[config.mk]
export PLATFORM = ihp-sg13g2
export DESIGN_NAME = branch_predictor
export DESIGN_NICKNAME = d
export VERILOG_FILES = /design/src/rtl/branch_predictor_pkg.sv /design/src/rtl/branch_predictor_bp_counter_array.sv /design/src/rtl/branch_predictor.sv
export SDC_FILE = /design/constraint.sdc
export NUM_CORES = 1
export LEC_CHECK = 0
export ABC_AREA = 1
export BUFFER_PORTS_ARGS = -buffer_cell sg13g2_buf_4
export CAP_MARGIN = 40
export CORE_UTILIZATION = 49
export CTS_BUF_LIST = sg13g2_buf_16
export CTS_CLUSTER_SIZE = 6
export DETAILED_ROUTE_END_ITERATION = 8
export GPL_ROUTABILITY_DRIVEN = 0
export PLACE_DENSITY_LB_ADDON = 0.05
export REMOVE_ABC_BUFFERS = 1
export SLEW_MARGIN = 40
export SYNTH_ARGS = -nofsm -noshare
export SYNTH_HDL_FRONTEND = slang
export SYNTH_SLANG_ARGS = --single-unit
[constraint.sdc]
create_clock -name clk -period 1.5 [get_ports clk]
set_input_delay 0 -clock clk [delete_from_list [all_inputs] [get_ports clk]]
set_output_delay 0 -clock clk [all_outputs]
set_load 0.03 [all_outputs]
[src/rtl/branch_predictor_pkg.sv]
// Shared types for the fetch-side branch predictor: 2-bit counter encoding,
// the init/run state enum and the saturating counter step function.
package branch_predictor_pkg;

    typedef logic [15:0] lc3b_word;
    typedef logic [1:0]  lc3b_bp_ctr;

    localparam lc3b_bp_ctr BP_STRONG_NT = 2'b00;
    localparam lc3b_bp_ctr BP_WEAK_NT   = 2'b01;
    localparam lc3b_bp_ctr BP_WEAK_T    = 2'b10;
    localparam lc3b_bp_ctr BP_STRONG_T  = 2'b11;

    typedef enum logic {
        bp_init,
        bp_run
    } lc3b_bp_state;

    // Saturating step toward the resolved outcome; never wraps.
    function automatic lc3b_bp_ctr bp_ctr_next(input lc3b_bp_ctr ctr, input logic taken);
        lc3b_bp_ctr result;
        result = ctr;
        if (taken) begin
            if (ctr != BP_STRONG_T) result = ctr + 2'd1;
        end else begin
            if (ctr != BP_STRONG_NT) result = ctr - 2'd1;
        end
        return result;
    endfunction

endpackage

[src/rtl/branch_predictor_bp_counter_array.sv]
// Table of 2^IDX_BITS two-bit counters: one combinational read port, one
// read-modify-write training port and a sweep-write port used during init.
module bp_counter_array
    import branch_predictor_pkg::*;
#(
    parameter int IDX_BITS = 6
) (
    input  logic                clk,
    input  logic [IDX_BITS-1:0] rd_idx,
    output lc3b_bp_ctr          rd_ctr,
    input  logic                upd_en,
    input  logic [IDX_BITS-1:0] upd_idx,
    input  logic                upd_taken,
    input  logic                sweep_en,
    input  logic [IDX_BITS-1:0] sweep_idx
);

    localparam int ENTRIES = 1 << IDX_BITS;

    lc3b_bp_ctr ctr_reg [ENTRIES];

    // Read is from the current array contents, so a same-cycle update to the
    // same entry is only seen from the following cycle.
    assign rd_ctr = ctr_reg[rd_idx];

    always_ff @(posedge clk) begin
        if (sweep_en) begin
            ctr_reg[sweep_idx] <= BP_WEAK_NT;
        end else if (upd_en) begin
            ctr_reg[upd_idx] <= bp_ctr_next(ctr_reg[upd_idx], upd_taken);
        end
    end

endmodule

[src/rtl/branch_predictor.sv]
// Bimodal 2-bit branch predictor with init sweep and mispredict counter.
// Define BRANCH_PREDICTOR_GSHARE_EN to XOR a global history register into the index.
module branch_predictor
    import branch_predictor_pkg::*;
#(
    parameter int IDX_BITS = 6,
    parameter int CNT_W    = 16
) (
    input  logic             clk,
    input  logic             reset,
    input  lc3b_word         fetch_pc,
    output logic             predict_taken,
    output logic             predict_ready,
    input  logic             update_valid,
    input  lc3b_word         update_pc,
    input  logic             update_taken,
    input  logic             update_predicted,
    output logic [CNT_W-1:0] mispredict_count
);

    lc3b_bp_state        state_reg, state_next;
    logic [IDX_BITS-1:0] sweep_reg, sweep_next;
    logic [CNT_W-1:0]    mispredict_count_reg, mispredict_count_next;

    logic                in_run;
    logic                upd_en;
    logic [IDX_BITS-1:0] fetch_idx;
    logic [IDX_BITS-1:0] update_idx;
    lc3b_bp_ctr          rd_ctr;
    logic                pc_unused;

    assign in_run = (state_reg == bp_run);
    assign upd_en = in_run && update_valid;

`ifdef BRANCH_PREDICTOR_GSHARE_EN
    logic [IDX_BITS-1:0] ghr_reg, ghr_next;

    // Both paths hash with the history as it stands before this update shifts in.
    assign fetch_idx  = fetch_pc[IDX_BITS:1] ^ ghr_reg;
    assign update_idx = update_pc[IDX_BITS:1] ^ ghr_reg;

    always_comb begin
        ghr_next = ghr_reg;
        if (upd_en) ghr_next = {ghr_reg[IDX_BITS-2:0], update_taken};
    end

    always_ff @(posedge clk) begin
        if (reset) ghr_reg <= '0;
        else       ghr_reg <= ghr_next;
    end
`else
    assign fetch_idx  = fetch_pc[IDX_BITS:1];
    assign update_idx = update_pc[IDX_BITS:1];
`endif

    assign pc_unused = ^{fetch_pc[15:IDX_BITS+1], fetch_pc[0],
                         update_pc[15:IDX_BITS+1], update_pc[0]};

    always_comb begin
        state_next            = state_reg;
        sweep_next            = sweep_reg;
        mispredict_count_next = mispredict_count_reg;
        unique case (state_reg)
            bp_init: begin
                sweep_next = sweep_reg + IDX_BITS'(1);
                if (sweep_reg == '1) state_next = bp_run;
            end
            bp_run: begin
                if (update_valid && (update_taken != update_predicted)
                    && (mispredict_count_reg != '1)) begin
                    mispredict_count_next = mispredict_count_reg + CNT_W'(1);
                end
            end
        endcase
    end

    always_ff @(posedge clk) begin
        if (reset) begin
            state_reg            <= bp_init;
            sweep_reg            <= '0;
            mispredict_count_reg <= '0;
        end else begin
            state_reg            <= state_next;
            sweep_reg            <= sweep_next;
            mispredict_count_reg <= mispredict_count_next;
        end
    end

    bp_counter_array #(
        .IDX_BITS (IDX_BITS)
    ) u_counter_array (
        .clk       (clk),
        .rd_idx    (fetch_idx),
        .rd_ctr    (rd_ctr),
        .upd_en    (upd_en),
        .upd_idx   (update_idx),
        .upd_taken (update_taken),
        .sweep_en  (state_reg == bp_init),
        .sweep_idx (sweep_reg)
    );

    // Outputs held at zero while the table is still being swept.
    assign predict_ready    = in_run;
    assign predict_taken    = in_run && rd_ctr[1];
    assign mispredict_count = mispredict_count_reg;

endmodule
---- Yosys cells after proc, flatten, opt, wreduce, memory -nomap -nowiden ----
Memories as Yosys holds them, arrays and structs flattened.
Index checks and enable logic that the tools add are counted.
storage, ports and cells
  bits in registers ....................... 23
  RAM bits ................................ 128
  output and inout port bits .............. 18
  logic and storage cells ................. 33
  memories kept ........................... 1
memories
  memory                   depth  bits a word  read ports  clocked after memory_dff  wr ports  line                                     text
  u_counter_array.ctr_reg  64     2            2           0                         1         branch_predictor_bp_counter_array.sv:20  lc3b_bp_ctr ctr_reg [ENTRIES];
cells by class
  add/subtract/negate cells ............... 4
  equality and inequality tests ........... 4
  mux-type cells .......................... 14
  reductions and logical operators ........ 7
operator list
  operator                                           count
  adder 16 x 1 -> 16 bit (second input constant)     1
  != test 16 bit (second input constant)             1
  2-to-1 mux 2 bit                                   6
  2-to-1 mux 1 bit                                   7
  adder 6 x 1 -> 6 bit (second input constant)       1
  equality test 6 bit (second input constant)        1
  2-to-1 mux 6 bit                                   1
  logical AND 1 bit                                  4
  adder 2 x 1 -> 2 bit (second input constant)       1
  != test 2 bit (second input constant)              1
  AND reduction 2 bit                                1
  nonzero test 2 bit                                 1
  OR reduction 2 bit                                 1
  subtractor 2 x 1 -> 2 bit (second input constant)  1
  != test 1 bit                                      1

---- Depth between registers and ports, before layout ----
An unclocked memory read counts as a cell.
  depth after elaboration ................. 7
  gate-level depth with buffers ........... 18

---- By module ----
From an unflattened synthesis, not the netlist that was laid out.
unflattened totals
  cell total of the unflattened synthesis .. 1494
  area, all modules ....................... 19634.8 um2
by module, submodules not included
  module            times used  cells each  area an instance (um2)  sequential area each (um2)
  bp_counter_array  1           1331        17288.8                 6270.6
  branch_predictor  1           163         2346.0                  1126.7

---- Worst setup path before layout ----
Ideal clock, no wire load.
  kind .................................... reg2reg
  from .................................... register mispredict_count_reg[2] (netlist: mispredict_count[2])
  to ...................................... register mispredict_count_reg[0] (netlist: mispredict_count[0])
  arrival ................................. 1398 ps
  required time ........................... 1378 ps
  path slack .............................. -21 ps
  stages on the path, launching flop included .. 13
  buffers on the path ..................... 2
  path through ............................ dfrbpq_1 -> inv_1 -> nor3_2 -> nand4_1 -> nor3_2 -> nand3_1 -> nor3_2 -> nand3_1 -> buf_4 -> buf_8 -> nand2_1 -> nand2_2 -> a21oi_2
between the ends
  longest elaborated chain between the ends .. 3
RTL lines
  what                           line                    text
  start: declaration             branch_predictor.sv:23  logic [CNT_W-1:0] mispredict_count_reg, mispredict_count_next;
  start signal: assignment       branch_predictor.sv:85  mispredict_count_reg <= mispredict_count_next;
  != test 16 bit                 branch_predictor.sv:70  && (mispredict_count_reg != '1)) begin
  logical AND 1 bit              branch_predictor.sv:70
  AND reduction 2 bit (no line)  -
Every way passes these cells.
A chain may end at the register's enable or synchronous reset.

---- Worst setup path in the final report ----
  from .................................... register mispredict_count_reg[2] (netlist: mispredict_count[2])
  to ...................................... register mispredict_count_reg[8] (netlist: mispredict_count[8])
between the ends
  longest elaborated chain between the ends .. 3
RTL lines
  what
  parallel branches: the longest is 3 deep, another holds adder 16 x 1 -> 16 bit
Parallel ways; which one is timed is not known.

==> results.json <==
{
  "p_leak_nw": 813,
  "cp-start-kind": "register",
  "ys_seq_area_share_pct": 43.9,
  "comb_power_share_pct": 6.3,
  "maxSlewHeadroom_pct": 88.6,
  "multi_input_area_mm2": 0.00822,
  "tritoncts": "built",
  "layout_min_cycle_time_ns": 1.54,
  "wirelength_um": 40000,
  "internal_power_w": 0.0107,
  "fmax_mhz": 651,
  "clockRootBuffer": "buf_16",
  "p_clk_share_pct": 49.8,
  "reg2reg_to": "mispredict_count[8]",
  "ir_worst_vdd_mv": 7.56,
  "report.final.hold_viol_count": 0,
  "drtPass1Iterations": 5,
  "clock_path_buffers": 3,
  "rsz0062_at_grt": "yes",
  "hp-start": "update_taken",
  "fillers": 1672,
  "violations": "max-fanout violations, negative setup slack",
  "cp_data_required_time_ns": 1.66,
  "grt_antenna_before_repair": 0,
  "report.final.setup_viol": 5,
  "track_usage_pct": 10.8,
  "syn_to_final_growth_pct": 37.8,
  "r2r_setup_slack_ns": -0.04,
  "initial_core_util_pct": 50.2,
  "cts-htree-levels": 5,
  "post-route-period-util_pct": 102,
  "synthTopCellsByArea": "dfrbpq_1 (44%), nand2_1 (18%), nand3_1 (9.6%)",
  "hold_ws_ns": 0.142,
  "syn_avg_cell_area_um2": 12.7,
  "synth_most_common_cell": "nand2_1",
  "ant_nets": 0,
  "cts_buffers": 49,
  "die_h_um": 221,
  "num_tap_cells": 0,
  "largest_register_ffs": 128,
  "whs_endpoint": "u_counter_array.ctr_reg[21][1]",
  "power-per-cell-area_mw_per_mm2": 559,
  "slew_viol_final": 0,
  "r2r_cells": 14,
  "clk_pin_slew_worst_paths_ns": 0.02,
  "final_layout_size_suffix_gt1_share_pct": 22.8,
  "drc_errors": 0,
  "vias_per_cell": 5.45,
  "area.sequential_mm2": 0.00743,
  "worst_pin_slew_ns": 0.286,
  "yosysUniqueCellTypes": 29,
  "dp_hpwl_um": 29100,
  "core_area_mm2": 0.0336,
  "grt_max_degree": 17,
  "clock_sinks": 151,
  "grt_overflow": 0,
  "synthesis.area_mm2": 0.0169,
  "critPathSlowestCell": "dfrbpq_1",
  "yosysTopAreaCellShare_pct": 43.9,
  "crit_path_max_fanout": 2,
  "dieArea_mm2": 0.0486,
  "switching_share_pct": 17.5,
  "status": "finished, violations left",
  "clk_latency_ns": 0.29,
  "crit_top_cell": "buf_1",
  "netlist_instances": 1327,
  "ys_ff_latch": 151,
  "worstHoldPathType": "in2reg",
  "worstPathArrival_ns": 1.70,
  "worstPathCellList": "inv_2 -> nor3_2 -> nand4_1 -> buf_1 -> buf_1 -> buf_1 -> buf_1 -> buf_1 -> buf_1 -> buf_1 -> nor3_1 -> nand2_1 -> nand2_1 -> nor2b_2",
  "setup_slack_ns": -0.0357,
  "yosys_warnings": 1,
  "ios": 55,
  "reg2reg_from": "mispredict_count[2]",
  "fin_nets": 1737,
  "grt_pass1_vias": 9170,
  "post-route-util_pct": 69.1,
  "seqPwrFrac_pct": 43.9,
  "skew_ns": 0.00437,
  "critical_path.max_stage_delay_ns": 0.19,
  "crit_path_end_kind": "register",
  "drt_iter0_drc": 467,
  "vias": 9304,
  "wl_per_cell_um": 23.4,
  "synth_flop_cell": "dfrbpq_1",
  "rows": 48,
  "drv_cap": 0,
  "min_path_cells": 6,
  "io_buffers": 34,
  "grt_pass1_wl_um": 60400,
  "ys_top_cells_by_count": "nand2_1 (427), nand3_1 (178), inv_1 (171)",
  "switchingPower_w": 0.00227,
  "die_w_um": 221,
  "drv_fanout": 1,
  "crit_type": "reg2reg",
  "synth_top_area_cell": "dfrbpq_1",
  "diodes": 0,
  "fin_setup_tns_ns": -0.113
}
[layout make-up]
| class | count | share of cell area (%) |
|---|---|---|
| Multi-Input combinational cell | 933 | 35.4 |
| Inverter | 175 | 4.40 |
| Clock inverter | 9 | 0.211 |
| Clock buffer | 49 | 9.56 |
| Tie cell | 151 | 4.72 |
| Timing Repair Buffer | 239 | 13.8 |
| Sequential cell | 151 | 32.0 |
[routing by layer]
| layer | GRT usage, % | vias up | routed length [µm] |
|---|---|---|---|
| Metal2 | 25.7 | 4163 | 20400 |
| Metal1 | - | 4878 | - |
| Metal3 | 18.1 | 261 | 17800 |
| Metal5 | 0 | - | 101 |
| Metal4 | 0.0902 | 2 | 1680 |
[metrics by stage]
| stage | instance area (µm²) | instances | setup WS, ns | power (W) |
|---|---|---|---|---|
| 2_1_floorplan | 17100 | 1410 | -0.721 | 0.00607 |
| 3_3_place_gp | 19500 | 1615 | -0.0786 | 0.00648 |
| 3_5_place_dp | 19500 | 1615 | -0.153 | 0.00649 |
| 4_1_cts | 21900 | 1677 | -0.00513 | 0.0130 |
| 5_1_grt | 23200 | 1707 | -0.148 | 0.0133 |
| 6_report | 23200 | 1707 | -0.0357 | 0.0130 |
[placed cells by master (no fill, tap or decap), types with 52 or more instances in the layout]
cell type / n
dfrbpq_1: 134
nor2_1: 63
nand2_2: 119
buf_1: 120
tiehi: 151
a21oi_1: 69
nand2_1: 315
buf_16: 61
nor2_2: 52
o21ai_1: 64
nand3_1: 178
inv_1: 162
[power by group through the flow]
stage / combinational [W] / sequential [W] / clock [W]
3_5_place_dp: 0.000742 / 0.00575 / 0
2_1_floorplan: 0.000351 / 0.00572 / 0
6_report: 0.000822 / 0.00571 / 0.00647
5_1_grt: 0.000903 / 0.00572 / 0.00668
3_3_place_gp: 0.000738 / 0.00575 / 0
4_1_cts: 0.000768 / 0.00571 / 0.00650
[how the worst max path moves through the flow]
stage / end / start / slack [ns]
6_report: mispredict_count[8] / mispredict_count[2] / -0.04
2_1_floorplan: u_counter_array.ctr_reg[0][1] / u_counter_array.ctr_reg[24][1] / -0.72
3_5_place_dp: u_counter_array.ctr_reg[26][1] / update_pc[1] / -0.15
4_1_cts: u_counter_array.ctr_reg[16][0] / u_counter_array.ctr_reg[53][1] / -0.005
5_1_grt: mispredict_count[8] / mispredict_count[1] / -0.15
3_3_place_gp: u_counter_array.ctr_reg[41][1] / update_pc[1] / -0.08
[cell families after synthesis]
kind of cell	Yosys count	share of synthesized area (%)
xor gates and xnor gates	3	0.258
other	1	0.0430
buffers and inverters	242	10.9
and+or+nand+nor	784	36.8
DFF	151	43.9
AOI/OAI and AO/OA	146	8.14
[what timing repair did]
action	4_1_cts	5_1_grt
endpoints found under the setup margin	59	138
pin swaps	5	35
endpoints found under the hold margin	8	0
cloned	0	0
setup buffers	3	30
gates resized for setup	18	233
hold buffers	1	0
[critical path: cells and delay by family, from the launching register on]
family	cells	cell delay (ns)
simple gates	6	0.65
flops	1	0.19
buf+inv	8	0.56
No activity file was read; power rests on OpenSTA's default activity.
